--- src/rtl/cube_pkg.sv ---
// Shared types and constants for the LED cube driver.
package cube_pkg;

  localparam int CUBE_DIM   = 8;
  localparam int LAYER_BITS = 64;
  localparam int CELL_BITS  = 512;

  typedef enum logic [2:0] {
    S_IDLE,
    S_LOAD,
    S_BLANK,
    S_SHIFT,
    S_LATCH,
    S_DWELL
  } state_e;

  typedef enum logic [1:0] {
    TX_IDLE,
    TX_SHIFT,
    TX_LATCH
  } tx_state_e;

  // Flat bit position of cell (x,y,z): z*64 + y*8 + x.
  function automatic logic [8:0] idx(input logic [2:0] x, input logic [2:0] y,
                                     input logic [2:0] z);
    return {z, y, x};
  endfunction

endpackage

--- src/rtl/cube_shift_tx.sv ---
// Serializes one 64-bit layer word MSB first into a 74HC595-style chain,
// then pulses the storage latch. start_i is accepted only while idle.
module cube_shift_tx
  import cube_pkg::*;
#(
  parameter int CLK_DIV = 4
) (
  input  logic                  Clk,
  input  logic                  Reset_n,
  input  logic                  start_i,
  input  logic [LAYER_BITS-1:0] word_i,
  output logic                  ser_data_o,
  output logic                  ser_clk_o,
  output logic                  ser_latch_o,
  output logic                  shift_done_o,
  output logic                  done_o
);

  localparam int             CW        = $clog2(2 * CLK_DIV + 1);
  localparam logic [CW-1:0]  HALF_LAST = CW'(CLK_DIV - 1);
  localparam logic [CW-1:0]  BIT_LAST  = CW'(2 * CLK_DIV - 1);

  tx_state_e             mode_q;
  logic [CW-1:0]         cnt_q;
  logic [5:0]            bit_q;
  logic [LAYER_BITS-1:0] word_q;
  logic                  ser_data_q, ser_clk_q, ser_latch_q;

  // Bit timer: clock low for the first half of each bit, high for the second;
  // the word shifts left so the next bit is always word_q[62].
  always_ff @(posedge Clk or negedge Reset_n) begin
    if (!Reset_n) begin
      mode_q      <= TX_IDLE;
      cnt_q       <= '0;
      bit_q       <= '0;
      word_q      <= '0;
      ser_data_q  <= 1'b0;
      ser_clk_q   <= 1'b0;
      ser_latch_q <= 1'b0;
    end else begin
      case (mode_q)
        TX_IDLE: begin
          if (start_i) begin
            mode_q     <= TX_SHIFT;
            word_q     <= word_i;
            ser_data_q <= word_i[LAYER_BITS-1];
            ser_clk_q  <= 1'b0;
            cnt_q      <= '0;
            bit_q      <= 6'd63;
          end
        end
        TX_SHIFT: begin
          if (cnt_q == BIT_LAST) begin
            cnt_q     <= '0;
            ser_clk_q <= 1'b0;
            if (bit_q == 6'd0) begin
              mode_q      <= TX_LATCH;
              ser_data_q  <= 1'b0;
              ser_latch_q <= 1'b1;
            end else begin
              bit_q      <= bit_q - 1'b1;
              word_q     <= {word_q[LAYER_BITS-2:0], 1'b0};
              ser_data_q <= word_q[LAYER_BITS-2];
            end
          end else begin
            cnt_q <= cnt_q + 1'b1;
            if (cnt_q == HALF_LAST) ser_clk_q <= 1'b1;
          end
        end
        TX_LATCH: begin
          if (cnt_q == HALF_LAST) begin
            mode_q      <= TX_IDLE;
            cnt_q       <= '0;
            ser_latch_q <= 1'b0;
          end else begin
            cnt_q <= cnt_q + 1'b1;
          end
        end
        default: mode_q <= TX_IDLE;
      endcase
    end
  end

  assign ser_data_o   = ser_data_q;
  assign ser_clk_o    = ser_clk_q;
  assign ser_latch_o  = ser_latch_q;
  assign shift_done_o = (mode_q == TX_SHIFT) && (cnt_q == BIT_LAST) && (bit_q == 6'd0);
  assign done_o       = (mode_q == TX_LATCH) && (cnt_q == HALF_LAST);

endmodule

--- src/rtl/cube_led_driver.sv ---
// Layer-multiplexed 8x8x8 LED cube driver. A frame snapshots Cells, then for
// each layer: blank, shift 64 column bits, latch, and light the layer.
module cube_led_driver
  import cube_pkg::*;
#(
  parameter int CLK_DIV = 4,
  parameter int DWELL   = 1000,
  parameter int BLANK   = 8
) (
  input  logic                 Clk,
  input  logic                 Reset_n,
  input  logic [CELL_BITS-1:0] Cells,
  input  logic                 Enable,
  output logic                 Ser_data,
  output logic                 Ser_clk,
  output logic                 Ser_latch,
  output logic [CUBE_DIM-1:0]  Layer_en,
  output logic                 Frame_done,
  output logic                 Busy
);

  localparam int            CMAX       = (DWELL > BLANK) ? DWELL : BLANK;
  localparam int            CW         = $clog2(CMAX + 1);
  localparam logic [CW-1:0] BLANK_LAST = CW'(BLANK - 1);
  localparam logic [CW-1:0] DWELL_LAST = CW'(DWELL - 1);

  state_e                state_q;
  logic [CELL_BITS-1:0]  snap_q;
  logic [2:0]            z_q;
  logic [CW-1:0]         cnt_q;
  logic [CUBE_DIM-1:0]   layer_en_q;
  logic                  frame_done_q;
  logic                  busy_q;

  logic                  tx_start, tx_shift_done, tx_done;
  logic [LAYER_BITS-1:0] tx_word;

  // Kick the serializer on the last blank cycle so its first bit lines up
  // with the first SHIFT cycle.
  assign tx_start = (state_q == S_BLANK) && (cnt_q == BLANK_LAST);
  assign tx_word  = snap_q[idx(3'd0, 3'd0, z_q) +: LAYER_BITS];

  // Frame sequencer: snapshot, per-layer blank/shift/latch/dwell, frame pulse.
  always_ff @(posedge Clk or negedge Reset_n) begin
    if (!Reset_n) begin
      state_q      <= S_IDLE;
      snap_q       <= '0;
      z_q          <= '0;
      cnt_q        <= '0;
      layer_en_q   <= '0;
      frame_done_q <= 1'b0;
      busy_q       <= 1'b0;
    end else begin
      frame_done_q <= 1'b0;
      case (state_q)
        S_IDLE: begin
          // Busy also drops here, one cycle after a returning Frame_done.
          busy_q <= Enable;
          if (Enable) state_q <= S_LOAD;
        end
        S_LOAD: begin
          snap_q  <= Cells;
          z_q     <= '0;
          cnt_q   <= '0;
          state_q <= S_BLANK;
        end
        S_BLANK: begin
          if (cnt_q == BLANK_LAST) begin
            cnt_q   <= '0;
            state_q <= S_SHIFT;
          end else begin
            cnt_q <= cnt_q + 1'b1;
          end
        end
        S_SHIFT: begin
          if (tx_shift_done) state_q <= S_LATCH;
        end
        S_LATCH: begin
          if (tx_done) begin
            state_q    <= S_DWELL;
            cnt_q      <= '0;
            layer_en_q <= CUBE_DIM'(1) << z_q;
          end
        end
        S_DWELL: begin
          if (cnt_q == DWELL_LAST) begin
            cnt_q      <= '0;
            layer_en_q <= '0;
            if (z_q == 3'd7) begin
              // Enable is only honoured at frame boundaries: no torn frames.
              frame_done_q <= 1'b1;
              state_q      <= Enable ? S_LOAD : S_IDLE;
            end else begin
              z_q     <= z_q + 1'b1;
              state_q <= S_BLANK;
            end
          end else begin
            cnt_q <= cnt_q + 1'b1;
          end
        end
        default: state_q <= S_IDLE;
      endcase
    end
  end

  cube_shift_tx #(
    .CLK_DIV (CLK_DIV)
  ) u_tx (
    .Clk          (Clk),
    .Reset_n      (Reset_n),
    .start_i      (tx_start),
    .word_i       (tx_word),
    .ser_data_o   (Ser_data),
    .ser_clk_o    (Ser_clk),
    .ser_latch_o  (Ser_latch),
    .shift_done_o (tx_shift_done),
    .done_o       (tx_done)
  );

  assign Layer_en   = layer_en_q;
  assign Frame_done = frame_done_q;
  assign Busy       = busy_q;

endmodule

--- config.mk ---
export PLATFORM = asap7
export DESIGN_NAME = cube_led_driver
export DESIGN_NICKNAME = d
export VERILOG_FILES = /design/src/rtl/cube_pkg.sv /design/src/rtl/cube_shift_tx.sv /design/src/rtl/cube_led_driver.sv
export SDC_FILE = /design/constraint.sdc
export NUM_CORES = 1
export LEC_CHECK = 0
export BUFFER_PORTS_ARGS = -buffer_cell BUFx2_ASAP7_75t_R
export CORE_MARGIN = 1.5
export CORE_UTILIZATION = 45
export CORNER = BC
export DETAILED_ROUTE_END_ITERATION = 10
export HOLD_SLACK_MARGIN = 5.0
export PLACE_DENSITY = 0.68
export SETUP_SLACK_MARGIN = 15.0
export SLEW_MARGIN = 15
export SYNTH_ARGS = -nofsm -noshare
export SYNTH_HDL_FRONTEND = slang
export SYNTH_SLANG_ARGS = --single-unit
--- constraint.sdc ---
# times in ps, capacitances in fF
create_clock -name Clk -period 220 [get_ports Clk]
set_input_delay 33 -clock Clk [delete_from_list [all_inputs] [get_ports Clk]]
set_output_delay 33 -clock Clk [all_outputs]
set_load 0.5 [all_outputs]
==> impl_metrics.ini, run 1 <==
[run_status]
status = complete, but fails checks
violations = setup timing

[route]
drt-initial-drc-count = 1346
antenna_left = 0
routed_via_density = 7.367
drc = 0
vias = 47834
drt-total-wl_microns = 18080
wl_per_cell_microns = 2.785
first_pass_iters = 5

[synth]
synth-xor-area-share_pct = 0.1032
synth_top_cell_by_area = DFFASRHQNx1
ys_ff_latch = 616
netlist_instances = 3165
synth_fa_ha_area_share_pct = 0.05628
yosysTopAreaCellShare_pct = 50.07
synth-compound-area-share_pct = 26.85
yosys_warnings = 1
yosysSeqAreaShare_pct = 50.07
netlist_area_sq_um = 466.3
async_reset_ff_share_pct = 100.0
synth_comb_area_leader = compound AO/OA/AOI/OAI gates
avgSynthCellArea_sq_um = 0.1473
synth_area_leaders = DFFASRHQNx1 (50%), AO21x1 (9.9%), OA21x2 (8.5%), NAND2x1 (5.1%), NOR2x1 (5.0%)
yosys.area_share.simple_pct = 16.74
ys_types = 41
synth_commonest_cells = DFFASRHQNx1 (616), AO21x1 (530), OA21x2 (387), NAND2x1 (274), NOR2x1 (269)
ys.flop_type = DFFASRHQNx1
synth_most_common_cell = DFFASRHQNx1

[sta]
fmax_mhz = 4355
slew-limit-headroom_pct = 45.91
rsz0062_at_grt = yes
hold_ws_ps = 5.871
worst_clock_skew_ps = 10.47
post-route-period-util_pct = 104.4
setup_tns_ps = -364.7
finalHoldViolations = 0
tightest_slew_ps = 173.1
period_minus_slack_ps = 229.6
timing.final.ws_setup_ps = -9.599
setup_violations = 114
drv_slew = 0

[grt]
grt_first_pass_wirelength_microns = 21460
grt.total_usage_pct = 13.60
grt_pass1_vias = 36949
grt_max_degree = 84
grt_overflow = 0

[power_and_ir_drop]
peakVddDrop_mv = 14.30
pwr-share-comb_pct = 49.2
p_sw_w = 0.008221
switching_share_pct = 35.32
power_leakage_nw = 442.3
seqPwrFrac_pct = 36.6
clkPwrFrac_pct = 14.2
power_density_nw_per_um2 = 31900
intPower_w = 0.01505

[clock_network]
clock_path_buffers = 3
numCtsBuffers = 35
cts.sinks = 616
tritoncts = built
htree_levels = 2
cts_root_buffer = BUFx8
clk_latency_ps = 77
clk_pin_slew_ps = 22

[place]
port_buffers = 527
place_area_sq_um = 543.5
place_congestion = 0.5743
place_ws_ps = 3.033
place_hpwl_microns = 9654

[floorplanning]
num_io_pins = 528
die_w_microns = 35.19
fp.dieH_microns = 35.19
start_util_pct = 45.56
coreArea_sq_um = 1024
die_area_sq_um = 1238
rows = 118

[worst_hold_path]
holdCritPathClass = in -> reg
hold_path_depth = 5

[layout]
nFillCells = 3955
finalNetCount = 6686
final_layout_size_suffix_gt1_share_pct = 57.66
synthToLayoutAreaGrowth_pct = 56.46
n_antenna_cell = 0
design_area_sq_um = 729.6
final_core_util_pct = 71.28

[worst_setup_path]
critPathArrivalTime_ps = 284
path_max_fanout = 29
worst_setup_path_start_kind = flop
reg2regPathDepth = 7
crit_path_end_kind = flop
worstSetupPathType = reg -> reg
critPathRequiredTime_ps = 274

[flow_run]
maxCapViolations = 0
==> sequential cells by signal (all words and copies together), names as in the netlist <==
| register | cells |
|---|---|
| state_q | 3 |
| u_tx.ser_data_o | 1 |
| snap_q | 512 |
| u_tx.ser_latch_o | 1 |
| cnt_q | 10 |
| Frame_done | 1 |
| Busy | 1 |
| u_tx.word_q | 63 |
| u_tx.ser_clk_o | 1 |
| u_tx.bit_q | 6 |
| z_q | 3 |
| u_tx.mode_q | 2 |
| Layer_en | 8 |
| u_tx.cnt_q | 4 |
==> area by class of cell <==
class | count | area [sq um] | share of cell area [%]
tie | 616 | 26.94 | 3.693
inverter | 168 | 7.509 | 1.029
timing repair buffer | 2630 | 224.6 | 30.78
tap | 296 | 8.631 | 1.183
sequential | 616 | 233.5 | 32.00
clock buffer | 51 | 13.21 | 1.810
multi-input combinational | 2104 | 213.9 | 29.32
clock inverter | 12 | 1.298 | 0.1778
==> metrics by stage <==
stage / instances / power (W)
final: 6493 / 0.02327
after global routing: 6493 / 0.02370
after CTS: 5619 / 0.02103
after detailed placement: 4529 / 0.01657
after global placement: 4529 / 0.01650
after floorplan: 3780 / 0.01515
==> critical path, stage by stage, from the launching register on <==
cell and delay [ps]:
DFFASRHQNx1 48, BUFx6f 21, INVx5 11, BUFx6f 20
AO21x1 30, OA21x2 20, AO221x1 23, AOI22x1 12
==> power groups by stage <==
stage	clock network [W]	logic [W]	registers, W
finish	0.00330	0.0115	0.00852
global route	0.00339	0.0117	0.00857
CTS	0.00328	0.00945	0.00830
detailed placement	0	0.00822	0.00835
global placement	0	0.00814	0.00836
floorplan	0	0.00705	0.00810
==> kinds of logic (layout without fill, tap and decap cells) <==
family                   Yosys count  after routing
AO/OA/AOI/OAI                   1216           1216
AND/OR/NAND/NOR                  881            883
flip-flops                       616            616
buffers and inverters            446           2861
XOR/XNOR                           3              3
adder cells (fa/ha/maj)            2              2
other                              1            616
==> final timing paths <==
check / from / endpoint / slack [ps]
max: z_q[1] / u_tx.word_q[28] / -10
min: Cells[383] / snap_q[383] / 6
max reg2reg: z_q[1] / u_tx.word_q[28] / -10
min reg2reg: u_tx.word_q[59] / u_tx.word_q[59] / 38
max in group asynchronous: Reset_n / snap_q[500] / 113
min in group asynchronous: Reset_n / snap_q[215] / 22
==> metal layers <==
| metal | up-vias | GRT usage (%) | wire [microns] |
|---|---|---|---|
| M1 | 16198 | - | - |
| M2 | 25514 | 32.25 | 5171 |
| M3 | 5409 | 27.76 | 9237 |
| M4 | 703 | 3.877 | 2744 |
| M5 | 8 | 2.801 | 921 |
| M6 | 2 | 0 | 3 |
| M7 | - | 0 | 3 |
==> layout by cell type, fill, tap and decap left out, types with 74 or more instances in the layout <==
cell type    synthesis  final
NAND2x2              0     84
INVx1              167    161
DFFASRHQNx1        616    616
OR3x1               77     74
BUFx3               16    170
TIEHIx1              1    616
NOR2x1             269    243
NAND2x1            274    190
AO21x1             530    529
OA211x2            134    134
OA21x2             387    387
BUFx2              255   2214
BUFx12f              4    109
BUFx6f               1     91
AND2x2             210    161
==> what timing repair did <==
action,CTS,global route
endpoints found under the hold margin,579,476
gates cloned,33,56
resized for setup,193,325
setup endpoints to repair,371,489
pin swaps,61,85
hold buffers,938,752
setup buffers,56,66
No activity file was read; power rests on OpenSTA's default activity.
==> inputs of run 2 (changes only) <==
--- a/config.mk
+++ b/config.mk
@@ -6,7 +6,7 @@
 export NUM_CORES = 1
 export LEC_CHECK = 0
 export BUFFER_PORTS_ARGS = -buffer_cell BUFx2_ASAP7_75t_R
-export CORE_MARGIN = 1.5
+export CORE_MARGIN = 2.5
 export CORE_UTILIZATION = 45
 export CORNER = BC
 export DETAILED_ROUTE_END_ITERATION = 10
==> impl_metrics.ini, run 2 (same netlist as run 1, synthesis figures left out) <==
[worst_setup_path]
slowest_delay_ps = 69
critPathRequiredTime_ps = 286
worst_setup_path_start_kind = flop
crit_path_end_kind = flop
worstSetupPathType = reg -> reg
worst_path_most_repeated_cell = BUFx6f
path_max_fanout = 78
cpMaxStageDelayCell = OA211x2
critPathArrivalTime_ps = 306
path_cells = BUFx6f -> BUFx6f -> OA211x2 -> INVx1 -> AO221x1 -> AOI22x1

[layout]
max_flop_register = snap_q
synthToLayoutAreaGrowth_pct = 52.90
final_core_util_pct = 69.65
largest_reg_flops = 512
final_cell_mix = BUFx2 (2266), DFFASRHQNx1 (616), TIEHIx1 (616)
final_layout_size_suffix_gt1_share_pct = 56.65
finalNetCount = 6653
largestRegisters = snap_q: 512 flops, u_tx.word_q: 63 flops, cnt_q: 10 flops
nFillCells = 4131
n_antenna_cell = 0
layout_commonest_cell = BUFx2
design_area_sq_um = 713.0

[place]
place_hpwl_microns = 10090
port_buffers = 527
place_area_sq_um = 541.9
place_congestion = 0.5890
place_ws_ps = -3.301

[grt]
grt_pass1_vias = 36379
grt_overflow = 0
grt.total_usage_pct = 12.02
grt_max_degree = 79
grt_first_pass_wirelength_microns = 21290

[route]
routed_via_density = 7.401
antenna_left = 0
first_pass_iters = 4
drc = 0
wl_per_cell_microns = 2.859
drt-total-wl_microns = 18460
drt-initial-drc-count = 1499
vias = 47772

[run_status]
status = complete, but fails checks
violations = setup timing

[clock_network]
clk_pin_slew_ps = 20
cts.sinks = 616
clk_latency_ps = 75
clock_path_buffers = 3
tritoncts = built
numCtsBuffers = 35
cts_root_buffer = BUFx8
htree_levels = 2

[floorplanning]
die_area_sq_um = 1383
fp.dieH_microns = 37.19
rows = 118
die_w_microns = 37.19
start_util_pct = 45.56
coreArea_sq_um = 1024
num_io_pins = 528

[sta]
finalHoldViolations = 0
tightest_slew_ps = 175.5
drv_slew = 0
slew-limit-headroom_pct = 45.16
post-route-period-util_pct = 109.0
rsz0062_at_grt = yes
period_minus_slack_ps = 239.8
timing.final.ws_setup_ps = -19.76
worst_clock_skew_ps = 8.726
fmax_mhz = 4171
setup_violations = 50

[worst_hold_path]
holdCritPathClass = in -> reg

[power_and_ir_drop]
power_density_nw_per_um2 = 32390
peakVddDrop_mv = 13.39
power_leakage_nw = 406.6

[flow_run]
maxCapViolations = 0
-- run 2: cell types whose count changed in the layout (fill, tap and decap cells not counted), sizes merged --
cell | previous run | this run
CKINVDC | 1 | 2
OR3 | 79 | 78
BUF | 2681 | 2644
AND3 | 15 | 14
-- run 2: repair_timing --
item,CTS,global route
setup endpoints to repair,303,428
setup buffers,21,45
resized for setup,37,270
gates cloned,1,56
pin swaps,11,37
hold endpoints to repair,636,445
hold buffers,920,842
-- run 2: where the power goes --
group | switching, W | internal [W] | leakage (nW) | total, W
clock | 0.00161 | 0.00164 | 13.3 | 0.00325
sequential | 0.00162 | 0.00682 | 70.6 | 0.00844
combinational | 0.00492 | 0.00649 | 323 | 0.0114
total | 0.00815 | 0.0149 | 407 | 0.0231
-- run 2: path summary, 6_finish.rpt --
path / start / end / slack (ps) / cells after the start
max: z_q[0] / u_tx.word_q[23] / -20 / 6
min in group asynchronous: Reset_n / snap_q[168] / 14 / 4
min: Cells[227] / snap_q[227] / 7 / 5
max reg2reg: z_q[0] / u_tx.word_q[23] / -20 / 6
min reg2reg: u_tx.word_q[32] / u_tx.word_q[32] / 38 / 1
max in group asynchronous: Reset_n / snap_q[386] / 146 / 5
-- run 2: layout make-up --
type	count	area, sq um	area share, %
Tap cell	296	8.631	1.211
Clock inverter	13	1.604	0.2249
Tie cell	616	26.94	3.779
Clock buffer	45	12.51	1.754
Timing Repair Buffer	2599	213.6	29.96
Inverter	168	7.523	1.055
Multi-Input combinational cell	2102	208.7	29.27
Sequential cell	616	233.5	32.75
-- run 2: layer usage --
metal / routed length [microns] / part of all wire (%) / track usage, %
M2: 5132 / 28 / 27.32
M3: 9134 / 49 / 23.44
M4: 2999 / 16 / 4.371
M5: 1186 / 6.4 / 4.007
M6: 1 / 0.0054 / 0
M7: 2 / 0.011 / 0
-- run 2: worst max-delay path, delay by kind of cell, from the launching register on --
family	cells	cell delay, ps
AOI/OAI and AO/OA	3	98
buffers and inverters	3	41
DFF	1	42
-- run 2: through the flow --
step	TNS (ps)	total power, W	hold slack [ps]	instances
after floorplan	0	0.01515	16.10	3780
after global placement	0	0.01642	38.11	4512
after detailed placement	-33.14	0.01648	38.27	4512
after CTS	-1.799	0.02082	-31.16	5512
after global routing	-434.4	0.02351	2.336	6455
final	-331.2	0.02310	7.400	6455
==> inputs of run 3 (changes only) <==
--- a/config.mk
+++ b/config.mk
@@ -11,7 +11,7 @@
 export CORNER = BC
 export DETAILED_ROUTE_END_ITERATION = 10
 export HOLD_SLACK_MARGIN = 5.0
-export PLACE_DENSITY = 0.68
+export PLACE_DENSITY_LB_ADDON = 0.15
 export SETUP_SLACK_MARGIN = 15.0
 export SLEW_MARGIN = 15
 export SYNTH_ARGS = -nofsm -noshare
==> impl_metrics.ini, run 3 (same netlist as run 1, synthesis figures left out) <==
[layout]
n_antenna_cell = 0
final_layout_size_suffix_gt1_share_pct = 58.34
nFillCells = 4272
largest_reg_flops = 512
max_flop_register = snap_q
synthToLayoutAreaGrowth_pct = 55.88
multi_input_area_sq_um = 210.6
final_cell_mix = BUFx2 (2429), DFFASRHQNx1 (616), TIEHIx1 (616)
layout_commonest_cell = BUFx2
largestRegisters = snap_q: 512 flops, u_tx.word_q: 63 flops, cnt_q: 10 flops
seq_area_sq_um = 233.5
final_cells = 6626
finalNetCount = 6824

[grt]
grt.total_usage_pct = 12.10
grt_pass1_vias = 36059
grt_max_degree = 67
grt_first_pass_wirelength_microns = 21360
grt_overflow = 0

[route]
antenna_left = 0
vias = 47506
routed_via_density = 7.170
drt-total-wl_microns = 17860
first_pass_iters = 7
wl_per_cell_microns = 2.695
drc = 0
drt-initial-drc-count = 1288

[power_and_ir_drop]
power_leakage_nw = 419.9
p_total_w = 0.02247
power_density_nw_per_um2 = 30910
peakVddDrop_mv = 23.15

[floorplanning]
coreArea_sq_um = 1024
num_io_pins = 528
die_area_sq_um = 1383
rows = 118
fp.dieH_microns = 37.19
start_util_pct = 45.56
die_w_microns = 37.19

[run_status]
status = complete, but fails checks
violations = setup timing

[worst_hold_path]
holdCritPathClass = in -> reg

[sta]
setup_tns_ps = -378.9
setup_violations = 66
hold_ws_ps = 7.374
period_minus_slack_ps = 243.6
timing.final.ws_setup_ps = -23.60
tightest_slew_ps = 162.8
rsz0062_at_grt = yes
fmax_mhz = 4105
drv_slew = 0
slew-limit-headroom_pct = 49.13
post-route-period-util_pct = 110.7
worst_clock_skew_ps = 8.746
finalHoldViolations = 0

[worst_setup_path]
worst_setup_path_start_kind = flop
crit_path_end_kind = flop
critPathRequiredTime_ps = 277
path_max_fanout = 44
reg2reg_setup_slack_ps = -24
worstSetupPathType = reg -> reg
critPathArrivalTime_ps = 301

[clock_network]
clock_path_buffers = 3
clk_pin_slew_ps = 15
tritoncts = built
clk_latency_ps = 76
cts.sinks = 616
htree_levels = 2
numCtsBuffers = 35
cts_root_buffer = BUFx8

[place]
place_hpwl_microns = 10140
dp_cells = 4557
place_congestion = 0.5885
port_buffers = 527

[flow_run]
maxCapViolations = 0
## run 3: metrics by stage
step           worst slack (ps)  util, %  area, sq um
2_1_floorplan             7.261        -        493.9
3_3_place_gp            -0.1962    53.31        545.8
3_5_place_dp              1.208    53.31        545.8
4_1_cts                  -1.903    62.56        640.4
5_1_grt                  -26.49    71.01        726.9
6_report                 -23.60    71.01        726.9
## run 3: metal layers
metal	GRT usage (%)	vias up	share of wire, %	wire, microns
M6	0	6	0.073	13
M5	3.976	19	6.1	1093
M7	0	-	0.028	5
M4	4.393	682	15	2704
M3	23.18	4841	49	8732
M1	-	16467	-	-
M2	28.05	25491	30	5305
## run 3: power breakdown
group	internal (W)	switching, W	total, W
Clock	0.00178	0.00155	0.00333
Combinational	0.00603	0.00465	0.0107
Sequential	0.00682	0.00165	0.00847
## run 3: area by class of cell
| class | instances | area share (%) |
|---|---|---|
| multi-input cells | 2103 | 28.98 |
| tie cells | 616 | 3.707 |
| inverters | 168 | 1.031 |
| well taps | 296 | 1.187 |
| flip-flops and latches | 616 | 32.12 |
| repair buffers | 2769 | 30.97 |
| clock buffers | 54 | 1.923 |
| clock inverters | 4 | 0.07822 |
## run 3: worst paths after layout
check | from | to | cells past startpoint
max in group asynchronous | Reset_n | snap_q[154] | 4
min in group asynchronous | Reset_n | snap_q[167] | 4
min reg2reg | u_tx.word_q[5] | u_tx.word_q[5] | 1
max | z_q[1] | u_tx.word_q[37] | 7
min | Cells[355] | snap_q[355] | 5
max reg2reg | z_q[1] | u_tx.word_q[37] | 7
## run 3: timing repair
action / in CTS / in global routing
resized for setup: 142 / 170
cloned: 10 / 32
endpoints found under the hold margin: 573 / 530
pin swaps: 52 / 49
endpoints found under the setup margin: 331 / 407
setup buffers: 30 / 39
hold buffers: 932 / 968
## run 3: worst max-delay path, cell delays in order, from the launching register on
cell	delay [ps]
DFFASRHQNx1	47
BUFx6f	23
BUFx12f	20
AND2x4	31
AO21x1	16
OA211x2	23
AO221x1	24
AOI22x1	11
